$ cat config.mk
export PLATFORM = ihp-sg13g2
export DESIGN_NAME = dsi_packet_scheduler_flat
export DESIGN_NICKNAME = d
export VERILOG_FILES = /design/src/rtl/dsi_sched_if.sv /design/src/rtl/dsi_packet_scheduler.sv /design/src/flat_wrapper.sv
export SDC_FILE = /design/constraint.sdc
export NUM_CORES = 1
export LEC_CHECK = 0
export BUFFER_PORTS_ARGS = -buffer_cell sg13g2_buf_4
export CAP_MARGIN = 25
export CORE_UTILIZATION = 55
export CTS_BUF_LIST = sg13g2_buf_4
export DETAILED_ROUTE_END_ITERATION = 10
export GPL_TIMING_DRIVEN = 1
export HOLD_SLACK_MARGIN = 0.05
export PLACE_DENSITY = 0.89
export SLEW_MARGIN = 5
export SYNTH_ARGS = -nofsm -noshare
export SYNTH_HDL_FRONTEND = slang
export SYNTH_SLANG_ARGS = --single-unit
$ cat constraint.sdc
create_clock -name i_dsi_clk -period 5.2 [get_ports i_dsi_clk]
set_input_delay 1.04 -clock i_dsi_clk [delete_from_list [all_inputs] [get_ports i_dsi_clk]]
set_output_delay 1.04 -clock i_dsi_clk [all_outputs]
set_load 0.02 [all_outputs]
$ cat src/rtl/dsi_sched_if.sv
// ---------------------------------------------------------------------------
// dsi_sched_if
// Groups the request/grant, latched-packet and lane-control signals of the
// DSI packet scheduler.
//   master : the packet builders / lane distributor environment
//            (drives requests, packet data, lane_done, err_clr).
//   slave  : the scheduler itself (drives grants, latched packet fields,
//            packet_done, ppi_lane_en, sched_busy, timeout_err).
// Handshake: a requester raises *_req with its data and holds both stable
// until the matching one-cycle *_gnt pulse. On the lane side, packet_done is
// a one-cycle start pulse and lane_done is a one-cycle finish pulse, honoured
// only while the scheduler is waiting for it.
// ---------------------------------------------------------------------------
interface dsi_sched_if;
   logic [1:0]  lane_cfg;
   logic        cmd_req;
   logic [63:0] cmd_packet;
   logic        cmd_gnt;
   logic        vid_req;
   logic [31:0] vid_header;
   logic [15:0] vid_wc;
   logic        vid_gnt;
   logic        sched_is_long;
   logic [63:0] sched_short;
   logic [31:0] sched_header;
   logic [15:0] sched_wc;
   logic        packet_done;
   logic        lane_done;
   logic [3:0]  ppi_lane_en;
   logic        sched_busy;
   logic        timeout_err;
   logic        err_clr;

   modport master (
      output lane_cfg, cmd_req, cmd_packet, vid_req, vid_header, vid_wc,
             lane_done, err_clr,
      input  cmd_gnt, vid_gnt, sched_is_long, sched_short, sched_header,
             sched_wc, packet_done, ppi_lane_en, sched_busy, timeout_err
   );

   modport slave (
      input  lane_cfg, cmd_req, cmd_packet, vid_req, vid_header, vid_wc,
             lane_done, err_clr,
      output cmd_gnt, vid_gnt, sched_is_long, sched_short, sched_header,
             sched_wc, packet_done, ppi_lane_en, sched_busy, timeout_err
   );
endinterface

$ cat src/rtl/dsi_packet_scheduler.sv
// ---------------------------------------------------------------------------
// dsi_packet_scheduler
// Arbitrates between a command (short packet) and a video (long packet)
// requester, latches the winner, enables the PPI lanes for the configured
// lane count, pulses packet_done to start the distributor and holds the
// lanes until lane_done or a timeout.
// Ports:
//   i_dsi_clk   : sole clock, posedge.
//   i_dsi_rst   : asynchronous active-high reset.
//   bus         : dsi_sched_if.slave (requests, grants, latched packet,
//                 lane control, error flag).
//   o_dbg_state : current FSM state encoding (IDLE=0 .. RELEASE=4).
// ---------------------------------------------------------------------------
module dsi_packet_scheduler #(
   parameter int TIMEOUT_CYCLES = 4096,
   parameter int STARVE_LIMIT   = 4,
   parameter int LANE_SETTLE    = 2
) (
   input  logic        i_dsi_clk,
   input  logic        i_dsi_rst,
   dsi_sched_if.slave  bus,
   output logic [2:0]  o_dbg_state
);

   localparam int TCNT_W   = $clog2(TIMEOUT_CYCLES + 1);
   localparam int STARVE_W = $clog2(STARVE_LIMIT + 2);

   typedef enum logic [2:0] {
      S_IDLE    = 3'd0,
      S_SETTLE  = 3'd1,
      S_START   = 3'd2,
      S_WAIT    = 3'd3,
      S_RELEASE = 3'd4
   } state_t;

   state_t              r_state,    w_next_state;
   logic                r_cmd_gnt,  w_cmd_gnt;
   logic                r_vid_gnt,  w_vid_gnt;
   logic                r_pkt_done, w_pkt_done;
   logic                r_is_long,  w_is_long;
   logic [63:0]         r_short,    w_short;
   logic [31:0]         r_header,   w_header;
   logic [15:0]         r_wc,       w_wc;
   logic [3:0]          r_lane_en,  w_lane_en;
   logic [3:0]          r_settle,   w_settle;
   logic [TCNT_W-1:0]   r_tcnt,     w_tcnt;
   logic [STARVE_W-1:0] r_starve,   w_starve;
   logic                r_err,      w_err;
   logic                w_set_err;
   logic                w_vid_wins;

   function automatic logic [3:0] lane_mask(input logic [1:0] cfg);
      case (cfg)
         2'b01:   lane_mask = 4'b0001;
         2'b00:   lane_mask = 4'b0011;
         2'b10:   lane_mask = 4'b0111;
         default: lane_mask = 4'b1111;
      endcase
   endfunction

   // Video wins unless it is absent or the command has been starved long enough.
   assign w_vid_wins = bus.vid_req &&
                       !(bus.cmd_req && (r_starve == STARVE_W'(STARVE_LIMIT)));

   always_comb begin
      w_next_state = r_state;
      w_cmd_gnt    = 1'b0;
      w_vid_gnt    = 1'b0;
      w_pkt_done   = 1'b0;
      w_is_long    = r_is_long;
      w_short      = r_short;
      w_header     = r_header;
      w_wc         = r_wc;
      w_lane_en    = r_lane_en;
      w_settle     = r_settle;
      w_tcnt       = r_tcnt;
      w_starve     = r_starve;
      w_set_err    = 1'b0;

      case (r_state)
         S_IDLE: begin
            if (bus.cmd_req || bus.vid_req) begin
               // The lane mask is frozen here; later lane_cfg changes wait
               // for the next grant.
               w_lane_en    = lane_mask(bus.lane_cfg);
               w_settle     = '0;
               w_next_state = S_SETTLE;
               if (w_vid_wins) begin
                  w_vid_gnt = 1'b1;
                  w_is_long = 1'b1;
                  w_header  = bus.vid_header;
                  w_wc      = bus.vid_wc;
                  if (!bus.cmd_req)
                     w_starve = '0;
                  else if (r_starve != STARVE_W'(STARVE_LIMIT))
                     w_starve = r_starve + 1'b1;
               end else begin
                  w_cmd_gnt = 1'b1;
                  w_is_long = 1'b0;
                  w_short   = bus.cmd_packet;
                  w_starve  = '0;
               end
            end
         end
         S_SETTLE: begin
            if (r_settle == 4'(LANE_SETTLE - 1))
               w_next_state = S_START;
            else
               w_settle = r_settle + 1'b1;
         end
         S_START: begin
            w_pkt_done   = 1'b1;
            w_tcnt       = '0;
            w_next_state = S_WAIT;
         end
         S_WAIT: begin
            // lane_done takes priority over a timeout on the same cycle.
            if (bus.lane_done) begin
               w_lane_en    = 4'b0000;
               w_next_state = S_RELEASE;
            end else if (r_tcnt == TCNT_W'(TIMEOUT_CYCLES - 1)) begin
               w_set_err    = 1'b1;
               w_lane_en    = 4'b0000;
               w_next_state = S_RELEASE;
            end else begin
               w_tcnt = r_tcnt + 1'b1;
            end
         end
         S_RELEASE: begin
            w_next_state = S_IDLE;
         end
         default: begin
            w_lane_en    = 4'b0000;
            w_next_state = S_IDLE;
         end
      endcase

      // A timeout set in the same cycle as err_clr leaves the flag set.
      if (w_set_err)
         w_err = 1'b1;
      else if (bus.err_clr)
         w_err = 1'b0;
      else
         w_err = r_err;
   end

   always_ff @(posedge i_dsi_clk or posedge i_dsi_rst) begin
      if (i_dsi_rst) begin
         r_state    <= S_IDLE;
         r_cmd_gnt  <= 1'b0;
         r_vid_gnt  <= 1'b0;
         r_pkt_done <= 1'b0;
         r_is_long  <= 1'b0;
         r_short    <= '0;
         r_header   <= '0;
         r_wc       <= '0;
         r_lane_en  <= '0;
         r_settle   <= '0;
         r_tcnt     <= '0;
         r_starve   <= '0;
         r_err      <= 1'b0;
      end else begin
         r_state    <= w_next_state;
         r_cmd_gnt  <= w_cmd_gnt;
         r_vid_gnt  <= w_vid_gnt;
         r_pkt_done <= w_pkt_done;
         r_is_long  <= w_is_long;
         r_short    <= w_short;
         r_header   <= w_header;
         r_wc       <= w_wc;
         r_lane_en  <= w_lane_en;
         r_settle   <= w_settle;
         r_tcnt     <= w_tcnt;
         r_starve   <= w_starve;
         r_err      <= w_err;
      end
   end

   assign bus.cmd_gnt       = r_cmd_gnt;
   assign bus.vid_gnt       = r_vid_gnt;
   assign bus.packet_done   = r_pkt_done;
   assign bus.sched_is_long = r_is_long;
   assign bus.sched_short   = r_short;
   assign bus.sched_header  = r_header;
   assign bus.sched_wc      = r_wc;
   assign bus.ppi_lane_en   = r_lane_en;
   assign bus.sched_busy    = (r_state != S_IDLE);
   assign bus.timeout_err   = r_err;
   assign o_dbg_state       = r_state;

endmodule
$ cat src/flat_wrapper.sv
// flat-port wrapper written by rule: the top's interface ports become plain ports
module dsi_packet_scheduler_flat 
#(
   parameter int TIMEOUT_CYCLES = 4096,
   parameter int STARVE_LIMIT   = 4,
   parameter int LANE_SETTLE    = 2
)
  (i_dsi_clk, i_dsi_rst, o_dbg_state, bus_lane_cfg, bus_cmd_req, bus_cmd_packet, bus_vid_req, bus_vid_header, bus_vid_wc, bus_lane_done, bus_err_clr, bus_cmd_gnt, bus_vid_gnt, bus_sched_is_long, bus_sched_short, bus_sched_header, bus_sched_wc, bus_packet_done, bus_ppi_lane_en, bus_sched_busy, bus_timeout_err);
  dsi_sched_if bus_i ();
  input  logic i_dsi_clk;
  input  logic i_dsi_rst;
  output logic [2:0] o_dbg_state;
  input wire logic [$bits(bus_i.lane_cfg)-1:0] bus_lane_cfg;
  input wire logic [$bits(bus_i.cmd_req)-1:0] bus_cmd_req;
  input wire logic [$bits(bus_i.cmd_packet)-1:0] bus_cmd_packet;
  input wire logic [$bits(bus_i.vid_req)-1:0] bus_vid_req;
  input wire logic [$bits(bus_i.vid_header)-1:0] bus_vid_header;
  input wire logic [$bits(bus_i.vid_wc)-1:0] bus_vid_wc;
  input wire logic [$bits(bus_i.lane_done)-1:0] bus_lane_done;
  input wire logic [$bits(bus_i.err_clr)-1:0] bus_err_clr;
  output wire logic [$bits(bus_i.cmd_gnt)-1:0] bus_cmd_gnt;
  output wire logic [$bits(bus_i.vid_gnt)-1:0] bus_vid_gnt;
  output wire logic [$bits(bus_i.sched_is_long)-1:0] bus_sched_is_long;
  output wire logic [$bits(bus_i.sched_short)-1:0] bus_sched_short;
  output wire logic [$bits(bus_i.sched_header)-1:0] bus_sched_header;
  output wire logic [$bits(bus_i.sched_wc)-1:0] bus_sched_wc;
  output wire logic [$bits(bus_i.packet_done)-1:0] bus_packet_done;
  output wire logic [$bits(bus_i.ppi_lane_en)-1:0] bus_ppi_lane_en;
  output wire logic [$bits(bus_i.sched_busy)-1:0] bus_sched_busy;
  output wire logic [$bits(bus_i.timeout_err)-1:0] bus_timeout_err;
  assign bus_i.lane_cfg = bus_lane_cfg;
  assign bus_i.cmd_req = bus_cmd_req;
  assign bus_i.cmd_packet = bus_cmd_packet;
  assign bus_i.vid_req = bus_vid_req;
  assign bus_i.vid_header = bus_vid_header;
  assign bus_i.vid_wc = bus_vid_wc;
  assign bus_i.lane_done = bus_lane_done;
  assign bus_i.err_clr = bus_err_clr;
  assign bus_cmd_gnt = bus_i.cmd_gnt;
  assign bus_vid_gnt = bus_i.vid_gnt;
  assign bus_sched_is_long = bus_i.sched_is_long;
  assign bus_sched_short = bus_i.sched_short;
  assign bus_sched_header = bus_i.sched_header;
  assign bus_sched_wc = bus_i.sched_wc;
  assign bus_packet_done = bus_i.packet_done;
  assign bus_ppi_lane_en = bus_i.ppi_lane_en;
  assign bus_sched_busy = bus_i.sched_busy;
  assign bus_timeout_err = bus_i.timeout_err;
  dsi_packet_scheduler #(.TIMEOUT_CYCLES(TIMEOUT_CYCLES), .STARVE_LIMIT(STARVE_LIMIT), .LANE_SETTLE(LANE_SETTLE)) u_core (.i_dsi_clk(i_dsi_clk), .i_dsi_rst(i_dsi_rst), .bus(bus_i), .o_dbg_state(o_dbg_state));
endmodule
# ---- Word-level counts from Yosys, hierarchy flattened
# Index checks and enable logic that the tools add are counted.
dict set report totals {
  n_memories 0
  out_inout_bits 125
  inputBits 120
  regBits 144
  latchBits 0
  mem_bits_rw 0
  elab_cells 85
  rom_bits 0
}
dict set report op_classes {
  shift 0
  n_reduce_logical 19
  n_addsub 3
  div_mod_pow 0
  n_eq_ne 17
  bitwise_logic 2
  n_lt_le_gt_ge 0
  mux 31
  mul 0
}
# operator count
set ops {}
lappend ops {{$mux W13} 2}
lappend ops {{$pmux W13 S2} 1}
lappend ops {{$pmux W4 S3} 2}
lappend ops {{$mux W3} 7}
lappend ops {{$reduce_and A3 Y1} 7}
lappend ops {{$mux W4} 5}
lappend ops {{$add A13 B1 Y13 const B} 1}
lappend ops {{$eq A13 B12 Y1 const B} 1}
lappend ops {{$mux W1} 12}
lappend ops {{$pmux W3 S4} 1}
lappend ops {{$pmux W4 S2} 1}
lappend ops {{$eq A3 B2 Y1 const B} 2}
lappend ops {{$eq A3 B3 Y1 const B} 2}
lappend ops {{$ne A2 B2 Y1 const B} 3}
lappend ops {{$ne A3 B3 Y1 const B} 2}
lappend ops {{$reduce_bool A2 Y1} 3}
lappend ops {{$add A4 B1 Y4 const B} 1}
lappend ops {{$eq A4 B1 Y1 const B} 1}
lappend ops {{$ne A2 B1 Y1 const B} 2}
lappend ops {{$add A3 B1 Y3 const B} 1}
lappend ops {{$eq A3 B1 Y1 const B} 1}
lappend ops {{$logic_not A3 Y1} 1}
lappend ops {{$ne A3 B2 Y1 const B} 1}
lappend ops {{$reduce_bool A3 Y1} 1}
lappend ops {{other kinds (9)} 11}

# ---- Depth between registers and ports, before layout
# Gate-level depths: netlist of the first run.
dict set report logic_depth {
  word_depth 7
  depth_mapped 10
  ltp_nobuf 5
}

# ---- Least setup slack after synthesis of the first run
# Ideal clock, no wire load.
dict set report synth_timing {
  kind {in2reg}
  from {in bus_vid_req}
  to {reg u_core.r_short[0], in the netlist u_core.bus.sched_short[0]}
  slack_ps 3450
  t_arrival_ps 1628
  cell_stages 6
  path_buffers 3
  setup_ps 122
  required_ps 5078
  cell_sequence {o21ai_1 nand3_1 buf_1 buf_4 buf_2 mux2_1}
}
dict set report synth_between {
  elab_chain_cells 3
  elab_cells_between_ends 4
  classes_between {bitwise (1); reduce/logical (3)}
}
# element line_no
set synth_lines {}
lappend synth_lines {{from (decl)} flat_wrapper.sv:16} ;# input wire logic [$bits(bus_i.vid_req)-1:0] bus_vid_req;
lappend synth_lines {{$logic_and A1 B1 Y1} dsi_packet_scheduler.sv:62} ;# assign w_vid_wins = bus.vid_req &&
lappend synth_lines {{$not A1 Y1 (no line)} n/a}
lappend synth_lines {{$reduce_and A3 Y1 (no line) *} n/a}
lappend synth_lines {{to (signal assigned)} dsi_packet_scheduler.sv:168} ;# r_short <= w_short;
lappend synth_lines {{to (decl)} dsi_packet_scheduler.sv:41} ;# logic [63:0] r_short, w_short;
# Mark *: on every way between the ends. The rest lies on a longest branch, timed or not.
# A chain may end at the register's enable or synchronous reset.

# ---- Final worst setup path of the first run
dict set report layout_timing {
  from {in bus_vid_req}
  to {reg u_core.r_header[12], in the netlist u_core.bus.sched_header[12]}
}
dict set report layout_between {
  elab_chain_cells 2
  elab_cells_between_ends 3
  classes_between {reduce/logical (3)}
}
# element line_no
set layout_lines {}
lappend layout_lines {{$logic_or A1 B1 Y1 or $logic_and A1 B1 Y1 (tied branches)} {dsi_packet_scheduler.sv:82, dsi_packet_scheduler.sv:62}}
lappend layout_lines {{$reduce_and A3 Y1 (no line) *} n/a}
lappend layout_lines {{to (signal assigned)} dsi_packet_scheduler.sv:169} ;# r_header <= w_header;
lappend layout_lines {{to (decl)} dsi_packet_scheduler.sv:42} ;# logic [31:0] r_header, w_header;
# Marked as above.

==> reports/metrics.yaml, run 1 <==
worst_setup_path:
  crit_chain: "buf_4 > nand2_1 > a21oi_1 > buf_1 > buf_1 > buf_1 > buf_1 > mux2_1"
  startpoint_type: "input pin"
  crit_type: "input pin to flip-flop"
  crit_path_top_delay_cell: "buf_1"
  cp.required_ns: 5.46
  cp_common_cell: "buf_1"
  critPathMaxFanout: 8
  cp-end-kind: "flip-flop"
  worstPathArrival_ns: 2.48
  cpPeakStageDelay_ns: 0.26
timing:
  finClkSkew_ns: 0.01513
  rsz0062_at_grt: "false"
  setup_tns_ns: 0
  timing.fmax_mhz: 449.4
  fin_crit_ns: 2.225
  drv_fanout: 1
  drv_slew: 0
  setup_viol: 0
  maxSlewHeadroom_pct: 80.68
  hold_viol_final: 0
  worst_slew_pin_slew_ns: 0.4844
  fin_crit_sh_pct: 42.79
detailed_routing:
  antenna_left: 0
  wl_mm: 24.69
  drtIter0Drc: 207
  dr.pass1.iters: 4
  drc: 0
  metal3_length_mm: 10.14
  wl_metal2_mm: 14.10
  wl_metal4_um: 456
  vias: 4332
  viasPerCell: 5.807
  wl_per_cell_um: 33.10
layout:
  syn_to_final_growth_pct: 40.47
  nNetsFinal: 852
  drive_above_1_share_pct: 39.54
  final_common_cell: "buf_4"
  antennaDiodeCount: 0
  layout_common_cells: "buf_4, dfrbpq_1, mux2_1, buf_1, inv_1"
grt:
  gr-total-overflow: 0
  grt_max_degree: 17
  globalRouteTotalUtil_pct: 10.90
  antenna_found_initial: 0
  grt_pass1_wl_mm: 36.93
  grt_pass1_vias: 4741
floorplan:
  well_tap_count: 0
  rows: 36
  core_sq_um: 18940
  start_util_pct: 56.69
  dieArea_sq_um: 30530
  pin_count: 245
  die_x_um: 174.7
  die_height_um: 174.7
synth:
  ys_types: 28
  ys_seq_elements: 144
  ys_seq_area_share_pct: 65.70
  syn-cell-area_sq_um: 10740
  synth_warnings: 1
  avgSynthCellArea_sq_um: 25.44
  synthCells: 422
  synthesis.nets: 542
power_and_ir_drop:
  swShare_pct: 25.88
  p_total_mw: 4.582
  powerDensity_nw_per_um2: 303.8
  p_int_mw: 3.396
  p_seq_share_pct: 52.9
  peakVddDrop_v: 0.002463
  p_leak_nw: 395.9
  p_comb_share_pct: 33.0
  net-switching-power_mw: 1.186
  clock_power_share_pct: 14.1
clock_tree:
  clkLatencyLatePin_ns: 0.39
  clockRootBuffer: "buf_4"
  cts_sinks: 144
  postCtsHoldBufs: 0
  post_cts_resized: 0
  clkTransAtPathRegs_ns: 0.04
  cts_buffers: 49
  cts-htree-levels: 5
  clockBufferDepth: 3
  cts_tree: "done"
  postCtsSetupBuffers: 0
place:
  port_buffers: 244
  gp_congestion: 0.5798
  hpwlAfterDp_mm: 20.07
hold_path:
  hp-class: "flip-flop to flip-flop"
run_status:
  violations: "fanout limit"
  status: "finished, violations left"
run:
  cap_violations: 0
[registers in the layout, indices dropped and copies added, names as in the netlist]
name / count
u_core.bus.vid_gnt: 1
u_core.r_starve: 3
u_core.r_tcnt: 13
u_core.bus.sched_wc: 16
u_core.bus.packet_done: 1
u_core.bus.timeout_err: 1
u_core.bus.cmd_gnt: 1
u_core.bus.sched_header: 32
u_core.r_settle: 4
u_core.o_dbg_state: 3
u_core.bus.ppi_lane_en: 4
u_core.bus.sched_is_long: 1
u_core.bus.sched_short: 64
[cell type report]
type | instances | area (sq um)
repair buffers | 287 | 3854
clock inverters | 16 | 87.09
clock buffers | 49 | 711.2
fillers | 645 | 3859
inverters | 15 | 81.65
flip-flops and latches | 144 | 7054
multi-input cells | 235 | 3295
[worst max-delay path: cells and delay by family]
| family | cells | cell delay [ns] |
|---|---|---|
| mux | 1 | 0.22 |
| buf+inv | 5 | 1.00 |
| simple gates | 1 | 0.05 |
| compound gates | 1 | 0.18 |
[path summary, 6_finish.rpt]
kind                                                   startpoint                                 endpoint  slack (ns)  depth (start not counted)
worst max-delay path                                  bus_vid_req  u_core.bus.sched_header[12]$_DFFE_PP0P_        2.97                          8
worst min-delay path                u_core.r_tcnt[12]$_DFFE_PP0P_            u_core.r_tcnt[12]$_DFFE_PP0P_        0.28                          2
min in group asynchronous                               i_dsi_rst   u_core.bus.sched_short[35]$_DFFE_PP0P_        0.96                          2
worst max register to register  u_core.o_dbg_state[0]$_DFFE_PP0P_  u_core.bus.sched_header[12]$_DFFE_PP0P_        3.18                          8
worst min register to register      u_core.r_tcnt[12]$_DFFE_PP0P_            u_core.r_tcnt[12]$_DFFE_PP0P_        0.28                          2
max in group asynchronous                               i_dsi_rst      u_core.bus.sched_wc[15]$_DFFE_PP0P_        3.10                          7
[metrics by stage]
step	worst slack, ns	hold slack (ns)	cell area (sq um)	utilization (%)	instances
4_1_cts	2.964	0.2749	15080	79.63	746
2_1_floorplan	1.496	0.2457	10740	-	422
3_5_place_dp	2.569	0.2601	14280	75.41	681
6_report	2.975	0.2802	15080	79.63	746
5_1_grt	2.871	0.2998	15080	79.63	746
3_3_place_gp	2.665	0.2582	14280	75.41	681
[cells by family after synthesis]
logic type / Yosys count / synth area share, %
flops: 144 / 65.70
simple gates: 67 / 5.847
compound gates: 46 / 4.325
mux: 119 / 20.11
buf+inv: 43 / 3.616
xor+xnor: 3 / 0.4055
[synth_stat cells, drive strengths merged]
library cell / instances / area, sq um
nand3b: 5 / 63.50
dfrbpq: 144 / 7054
xor2: 3 / 43.55
mux2: 119 / 2159
buf: 28 / 306.6
nand4: 2 / 21.77
nor2: 8 / 58.06
or3: 2 / 25.40
a22oi: 2 / 21.70
and4: 2 / 29.03
or2: 1 / 9.072
nand2: 11 / 79.83
a21o: 9 / 114.3
and3: 2 / 25.40
and2: 4 / 36.29
a21oi: 17 / 159.7
inv: 15 / 81.65
a221oi: 1 / 14.52
nor2b: 2 / 18.14
o21ai: 17 / 154.2
nand2b: 9 / 81.65
nand3: 14 / 127.0
nor3: 5 / 52.62
[routing by layer]
| metal | vias up | GRT usage [%] | part of all wire [%] |
|---|---|---|---|
| Metal5 | - | 0 | 0 |
| Metal1 | 2225 | - | - |
| Metal2 | 2040 | 29.47 | 57 |
| Metal4 | 0 | 0.1632 | 1.8 |
| Metal3 | 67 | 15.62 | 41 |
[power by group through the flow]
stage	clock network (mW)	logic [mW]	registers, mW
after floorplan	0	0.553	2.63
after global routing	0.704	1.60	2.46
final	0.645	1.51	2.42
after global placement	0	1.49	2.41
after detailed placement	0	1.52	2.43
after CTS	0.652	1.53	2.42
(Power assumes the default switching activity.)
==> run 2: changes to the inputs <==
--- a/config.mk
+++ b/config.mk
@@ -7,12 +7,12 @@
 export LEC_CHECK = 0
 export BUFFER_PORTS_ARGS = -buffer_cell sg13g2_buf_4
 export CAP_MARGIN = 25
-export CORE_UTILIZATION = 55
+export CORE_UTILIZATION = 46
 export CTS_BUF_LIST = sg13g2_buf_4
 export DETAILED_ROUTE_END_ITERATION = 10
 export GPL_TIMING_DRIVEN = 1
 export HOLD_SLACK_MARGIN = 0.05
-export PLACE_DENSITY = 0.89
+export PLACE_DENSITY = 0.79
 export SLEW_MARGIN = 5
 export SYNTH_ARGS = -nofsm -noshare
 export SYNTH_HDL_FRONTEND = slang
==> constraint.sdc (replaced) <==
create_clock -name i_dsi_clk -period 1.8 [get_ports i_dsi_clk]
set_input_delay 0.36 -clock i_dsi_clk [delete_from_list [all_inputs] [get_ports i_dsi_clk]]
set_output_delay 0.36 -clock i_dsi_clk [all_outputs]
set_load 0.02 [all_outputs]
==> run 2 against run 1 <==
Effect of this change: the flow still finishes with violations (fanout limit); flip-flop and latch count did not move; core utilization fell by 14 points; via count fell by 0.72%; power rose to 2.9 times the previous value; clock skew fell by 0.0040 ns; die area rose by 16%; routed wire length fell by 1.5%; critical path depth fell by 5; combinational power rose to 2.9 times the previous value; first-iteration DRC count fell by 16%; non-clock buffer count rose by 10.
==> reports/metrics.yaml, run 2 (same netlist as run 1, synthesis figures left out) <==
clock_tree:
  postCtsHoldBufs: 0  # unchanged
  post_cts_resized: 0  # unchanged
  clockRootBuffer: "buf_4"
  clkTransAtPathRegs_ns: 0.04  # about the same
  cts_buffers: 49  # unchanged
  cts_sinks: 144  # unchanged
  cts_tree: "done"
  postCtsSetupBuffers: 0  # unchanged
  clkLatencyLatePin_ns: 0.40  # about the same
  cts-htree-levels: 5  # unchanged
  clockBufferDepth: 3  # unchanged
worst_setup_path:
  cpPeakStageDelay_ns: 0.25  # about the same
  worstPathArrival_ns: 1.05  # -1.43 ns
  startpoint_type: "flip-flop"
  worstPathBufferInverterCount: 2  # -3
  crit_chain: "nor3_2 > inv_1 > buf_4"
  crit_type: "flip-flop to output pin"
  cp_top_family: "flip-flops"
  critPathMaxFanout: 8  # unchanged
  r2r_slack_ns: 0.41  # -2.77 ns
  crit_path_top_delay_cell: "dfrbpq_1"
  cp.required_ns: 1.44  # -4.02 ns
  cp_num_cells: 3  # -5
  worstRegToRegCells: 6  # -2
  cp-end-kind: "output pin"
layout:
  antennaDiodeCount: 0  # unchanged
  largest_reg_flops: 64  # unchanged
  fin_cells: 756  # +1.3%
  utilization_pct: 65.91  # -14 points
  nNetsFinal: 862  # +1.2%
  drive_above_1_share_pct: 39.42  # -0.13 points
  layout_common_cells: "buf_4, dfrbpq_1, mux2_1, buf_1, inv_1"
  final_common_cell: "buf_4"
  n_fill_cell: 1060  # +64%
  syn_to_final_growth_pct: 41.23
floorplan:
  pin_count: 245  # unchanged
  die_x_um: 187.8  # +7.5%
  core_sq_um: 23010  # +21%
  well_tap_count: 0  # unchanged
  die_height_um: 187.8  # +7.5%
  start_util_pct: 46.67  # -10 points
  rows: 40  # +11%
  dieArea_sq_um: 35260  # +16%
detailed_routing:
  dr.pass1.iters: 4  # unchanged
  vias: 4301  # -0.72%
  drtIter0Drc: 174  # -16%
  viasPerCell: 5.689  # -2.0%
  wl_per_cell_um: 32.16  # -2.8%
  drc: 0  # unchanged
  wl_mm: 24.32  # -1.5%
  antenna_left: 0  # unchanged
timing:
  fin_crit_sh_pct: 78.42
  fin_crit_ns: 1.411
  hold_viol_final: 0  # unchanged
  setup_viol: 0  # unchanged
  worst_slew_pin_slew_ns: 0.4131  # -0.07131 ns
  rsz0062_at_grt: "false"
  drv_fanout: 1  # unchanged
  drv_slew: 0  # unchanged
  finClkSkew_ns: 0.01111  # -0.004017 ns
  maxSlewHeadroom_pct: 83.52  # +2.8 points
  setup_tns_ns: 0  # unchanged
  timing.fmax_mhz: 708.5
place:
  gp_congestion: 0.5852  # +0.93%
  port_buffers: 244  # unchanged
  dpl.cell_count: 691  # +1.5%
  hpwlAfterDp_mm: 19.59  # -2.4%
grt:
  globalRouteTotalUtil_pct: 9.219  # -1.7 points
  grt_max_degree: 17  # unchanged
  grt_pass1_vias: 4720  # -0.44%
  grt_pass1_wl_mm: 36.45  # -1.3%
  gr-total-overflow: 0  # unchanged
  antenna_found_initial: 0  # unchanged
run_status:
  status: "finished, violations left"
  violations: "fanout limit"
power_and_ir_drop:
  peakVddDrop_v: 0.008009  # +230%
  p_leak_nw: 622.5  # +57%
  powerDensity_nw_per_um2: 870.0  # +190%
hold_path:
  hp-class: "input pin to flip-flop"
  holdPathStages: 2  # unchanged
run:
  cap_violations: 0  # unchanged
[run 2: changes by cell type in the layout (fill, tap and decap cells not counted)]
| cell | previous run | this run |
|---|---|---|
| inv_4 | 0 | 1 |
| buf_1 | 43 | 51 |
| inv_1 | 31 | 30 |
| buf_2 | 0 | 2 |
[run 2: report_power, final]
group / switching [mW] / total, mW / internal (mW)
clock network: 0.842 / 1.86 / 1.02
registers: 0.604 / 6.95 / 6.35
logic: 1.92 / 4.38 / 2.46
[run 2: path summary, 6_finish.rpt]
path	from	to
setup / recovery	u_core.o_dbg_state[1]$_DFFE_PP0P_	bus_sched_busy
hold / removal	bus_err_clr	u_core.bus.timeout_err$_DFFE_PP0P_
setup reg to reg	u_core.o_dbg_state[1]$_DFFE_PP0P_	u_core.bus.sched_header[22]$_DFFE_PP0P_
hold reg to reg	u_core.r_tcnt[12]$_DFFE_PP0P_	u_core.r_tcnt[12]$_DFFE_PP0P_
max in group asynchronous	i_dsi_rst	u_core.bus.sched_short[60]$_DFFE_PP0P_
min in group asynchronous	i_dsi_rst	u_core.bus.sched_header[10]$_DFFE_PP0P_
[run 2: worst reg2reg max path, delay by kind of cell (launching register included)]
kind | cells | stage delay [ns]
AOI/OAI and AO/OA | 1 | 0.09
buffers and inverters | 2 | 0.42
DFF | 1 | 0.25
muxes | 1 | 0.21
and+or+nand+nor | 2 | 0.29
[run 2: layer usage]
metal   global-route usage [%]  routed length (um)  vias to the layer above
Metal5                       0                   0                        -
Metal4                 0.05027                 231                        0
Metal3                   13.59               10050                       46
Metal2                   24.48               14030                     2006
Metal1                       -                   -                     2249
[run 2: cell type report]
class	count	area, sq um	share of cell area [%]
Clock buffer	49	711.2	4.690
Clock inverter	16	87.09	0.5743
Inverter	15	87.09	0.5743
Multi-Input combinational cell	235	3295	21.73
Sequential cell	144	7054	46.52
Timing Repair Buffer	297	3930	25.92
[run 2: stage by stage]
step	setup WS [ns]	cell area, sq um	hold slack (ns)	power [mW]
5_1_grt	0.2579	15160	0.09549	13.75
4_1_cts	0.3582	15160	0.1182	13.29
6_report	0.3885	15160	0.1337	13.19
3_5_place_dp	0.3867	14370	0.2766	11.41
2_1_floorplan	0.5132	10740	0.2457	9.155
3_3_place_gp	0.4633	14370	0.2557	11.29
==> run 3: changes to the inputs <==
--- a/config.mk
+++ b/config.mk
@@ -7,12 +7,12 @@
 export LEC_CHECK = 0
 export BUFFER_PORTS_ARGS = -buffer_cell sg13g2_buf_4
 export CAP_MARGIN = 25
-export CORE_UTILIZATION = 46
+export CORE_UTILIZATION = 51
 export CTS_BUF_LIST = sg13g2_buf_4
 export DETAILED_ROUTE_END_ITERATION = 10
 export GPL_TIMING_DRIVEN = 1
 export HOLD_SLACK_MARGIN = 0.05
-export PLACE_DENSITY = 0.79
+export PLACE_DENSITY = 0.84
 export SLEW_MARGIN = 5
 export SYNTH_ARGS = -nofsm -noshare
 export SYNTH_HDL_FRONTEND = slang
==> constraint.sdc (replaced) <==
create_clock -name i_dsi_clk -period 1.3 [get_ports i_dsi_clk]
set_input_delay 0.26 -clock i_dsi_clk [delete_from_list [all_inputs] [get_ports i_dsi_clk]]
set_output_delay 0.26 -clock i_dsi_clk [all_outputs]
set_load 0.02 [all_outputs]
==> run 3 against run 2 <==
Effect of this change: the run still ends with fanout limit unresolved; largest power group unchanged; highest routed layer unchanged; critical endpoint is now u_core.bus.sched_short[14]$_DFFE_PP0P_; sequential power rose by 40%; flip-flop and latch count stayed put; die area down 8.0%; clock skew grew 0.0082 ns; via count grew 17%.
==> reports/metrics.yaml, run 3 (same netlist as run 1, synthesis figures left out) <==
grt:
  antenna_found_initial: 0  # unchanged
  grt_max_degree: 17  # unchanged
  gr-total-overflow: 0  # unchanged
  grt_pass1_vias: 4731  # +0.23%
  grt_pass1_wl_mm: 37.54  # +3.0%
  globalRouteTotalUtil_pct: 10.24  # +1.0 points
worst_setup_path:
  worstRegToRegCells: 7  # +1
  cp_common_cell: "buf_4"
  startpoint_type: "flip-flop"
  crit_chain: "nand2b_2 > o21ai_1 > nand3_1 > buf_8 > buf_4 > buf_4 > mux2_1"
  crit_type: "flip-flop to flip-flop"
  cp-end-kind: "flip-flop"
  cp_top_family: "buffers and inverters"
  reg2reg_from: "u_core.r_starve[1]$_DFFE_PP0P_"
  worstPathBufferInverterCount: 3  # +1
  cp.required_ns: 1.54  # +0.10 ns
  cpPeakStageDelay_ns: 0.20  # -0.05 ns
  crit_path_top_delay_cell: "dfrbpq_2"
  r2r_slack_ns: 0.01  # -0.40 ns
  worstPathArrival_ns: 1.53  # +0.48 ns
  r2r_end: "u_core.bus.sched_short[14]$_DFFE_PP0P_"
  critPathMaxFanout: 7  # -1
timing:
  postLayoutSetupSlackWorst_ns: 0.01103  # -0.3775 ns
  maxSlewHeadroom_pct: 90.11  # +6.6 points
  setup_viol: 0  # unchanged
  fin_crit_ns: 1.289
  fin_crit_sh_pct: 99.15
  drv_fanout: 1  # unchanged
  drv_slew: 0  # unchanged
  worst_slew_pin_slew_ns: 0.2481  # -0.1651 ns
  hold_viol_final: 0  # unchanged
  finClkSkew_ns: 0.01935  # +0.008239 ns
  timing.fmax_mhz: 775.8
floorplan:
  pin_count: 245  # unchanged
  die_x_um: 180.1  # -4.1%
  well_tap_count: 0  # unchanged
  core_sq_um: 20750  # -9.8%
  rows: 38  # -5.0%
  start_util_pct: 51.74  # +5.1 points
  dieArea_sq_um: 32440  # -8.0%
  die_height_um: 180.1  # -4.1%
power_and_ir_drop:
  p_seq_share_pct: 50.8  # -1.9 points
  net-switching-power_mw: 5.229  # +55%
  p_comb_share_pct: 35.3  # +2.1 points
  powerDensity_nw_per_um2: 1121  # +29%
  peakVddDrop_v: 0.01180  # +47%
  clock_power_share_pct: 13.9  # -0.2 points
  p_leak_nw: 429.0  # -31%
  swShare_pct: 27.27  # +1.7 points
  p_int_mw: 13.94  # +42%
hold_path:
  worstHoldStart: "bus_vid_wc[9]"
  hp-class: "input pin to flip-flop"
  holdPathStages: 2  # unchanged
  min_to: "u_core.bus.sched_wc[9]$_DFFE_PP0P_"
clock_tree:
  cts_sinks: 144  # unchanged
  cts_tree: "done"
  cts_buffers: 49  # unchanged
  clockRootBuffer: "buf_4"
  clkTransAtPathRegs_ns: 0.04  # about the same
  cts-htree-levels: 5  # unchanged
  clockBufferDepth: 3  # unchanged
  clkLatencyLatePin_ns: 0.39  # about the same
run_status:
  status: "finished, violations left"
  violations: "fanout limit"
run:
  cap_violations: 0  # unchanged
detailed_routing:
  wl_mm: 30.58  # +26%
  drc: 0  # unchanged
  antenna_left: 0  # unchanged
  vias: 5050  # +17%
  viasPerCell: 5.739  # +0.87%
  wl_metal2_mm: 18.20  # +30%
  metal3_length_mm: 11.73  # +17%
  dr.pass1.iters: 5  # +1
  drtIter0Drc: 330  # +90%
  wl_metal4_um: 655  # +180%
  wl_per_cell_um: 34.75  # +8.1%
place:
  port_buffers: 244  # unchanged
  gp_congestion: 0.5905  # +0.91%
  placed_area_sq_um: 14600  # +1.7%
  dpl.cell_count: 704  # +1.9%
  hpwlAfterDp_mm: 19.98  # +1.9%
  dp_slack_ns: -0.04522  # -0.4319 ns
layout:
  final_common_cell: "buf_4"
  nNetsFinal: 986  # +14%
  fin_cells: 880  # +16%
  utilization_pct: 82.42  # +17 points
  syn_to_final_growth_pct: 59.29
  drive_above_1_share_pct: 37.27  # -2.1 points
  layout_common_cells: "buf_4, dfrbpq_1, mux2_1, dlygate4sd3_1, buf_1"
  largest_reg_flops: 64  # unchanged
  antennaDiodeCount: 0  # unchanged
  stdcell_area_sq_um: 17100  # +13%
-- run 3: changes by cell type in the layout (fill, tap and decap cells not counted) --
cell | previous run | this run
nand2b_2 | 0 | 1
a21o_1 | 9 | 8
dfrbpq_1 | 144 | 142
nand2b_1 | 9 | 8
a21o_2 | 0 | 1
buf_1 | 51 | 54
buf_4 | 293 | 299
buf_8 | 0 | 6
dfrbpq_2 | 0 | 2
dlygate4sd3_1 | 0 | 95
buf_2 | 2 | 16
-- run 3: how the worst max path moves through the flow --
stage	from	end	slack, ns	depth (start not counted)
4_1_cts	u_core.o_dbg_state[0]$_DFFE_PP0P_	bus_sched_busy	0.01	4
2_1_floorplan	u_core.r_tcnt[0]$_DFFE_PP0P_	u_core.bus.ppi_lane_en[1]$_DFFE_PP0P_	0.01	9
6_report	u_core.r_starve[1]$_DFFE_PP0P_	u_core.bus.sched_short[14]$_DFFE_PP0P_	0.01	7
5_1_grt	u_core.r_starve[1]$_DFFE_PP0P_	u_core.bus.sched_short[14]$_DFFE_PP0P_	-0.08	7
3_3_place_gp	u_core.r_tcnt[3]$_DFFE_PP0P_	u_core.bus.ppi_lane_en[1]$_DFFE_PP0P_	0.03	5
3_5_place_dp	u_core.r_tcnt[5]$_DFFE_PP0P_	u_core.bus.ppi_lane_en[1]$_DFFE_PP0P_	-0.05	5
-- run 3: area by class of cell --
cell class              count  area [sq um]
flip-flops and latches    144          7058
clock inverters            16         87.09
inverters                  15         87.09
repair buffers            421          5859
multi-input cells         235          3302
fillers                   631          3649
clock buffers              49         711.2
-- run 3: what timing repair did --
action                                  CTS  global route
endpoints found under the hold margin     1            94
pin swaps                                 0             7
gates resized for setup                   0            10
hold buffers                              1            94
setup buffers                             1            15
endpoints found under the setup margin    3            87
gates cloned                              0             0
-- run 3: stage by stage --
| stage | hold slack [ns] | power, mW | TNS (ns) |
|---|---|---|---|
| after global placement | 0.2607 | 15.74 | 0 |
| after floorplan | 0.2457 | 12.68 | 0 |
| after global routing | 0.04057 | 19.86 | -0.3816 |
| final | 0.07617 | 19.17 | 0 |
| after CTS | 0.05009 | 18.57 | 0 |
| after detailed placement | 0.2593 | 15.96 | -0.1237 |
-- run 3: per-layer routing --
layer | vias up | track usage [%] | share of wire [%]
Metal1 | 2499 | - | -
Metal2 | 2459 | 27.07 | 60
Metal3 | 92 | 15.26 | 38
Metal4 | 0 | 0 | 2.1
Metal5 | - | 0 | 0
-- run 3: power by group through the flow --
stage,sequential (mW),clock (mW),combinational [mW]
after global routing,9.86,2.89,7.11
after detailed placement,9.68,0,6.28
final,9.73,2.67,6.77
after global placement,9.58,0,6.16
after floorplan,10.5,0,2.21
after CTS,9.62,2.61,6.34
-- run 3: worst reg2reg max path: stages, from the launching register on --
cell and delay (ns):
dfrbpq_2 0.20, nand2b_2 0.12, o21ai_1 0.13, nand3_1 0.17, buf_8 0.14, buf_4 0.10
buf_4 0.11, mux2_1 0.18
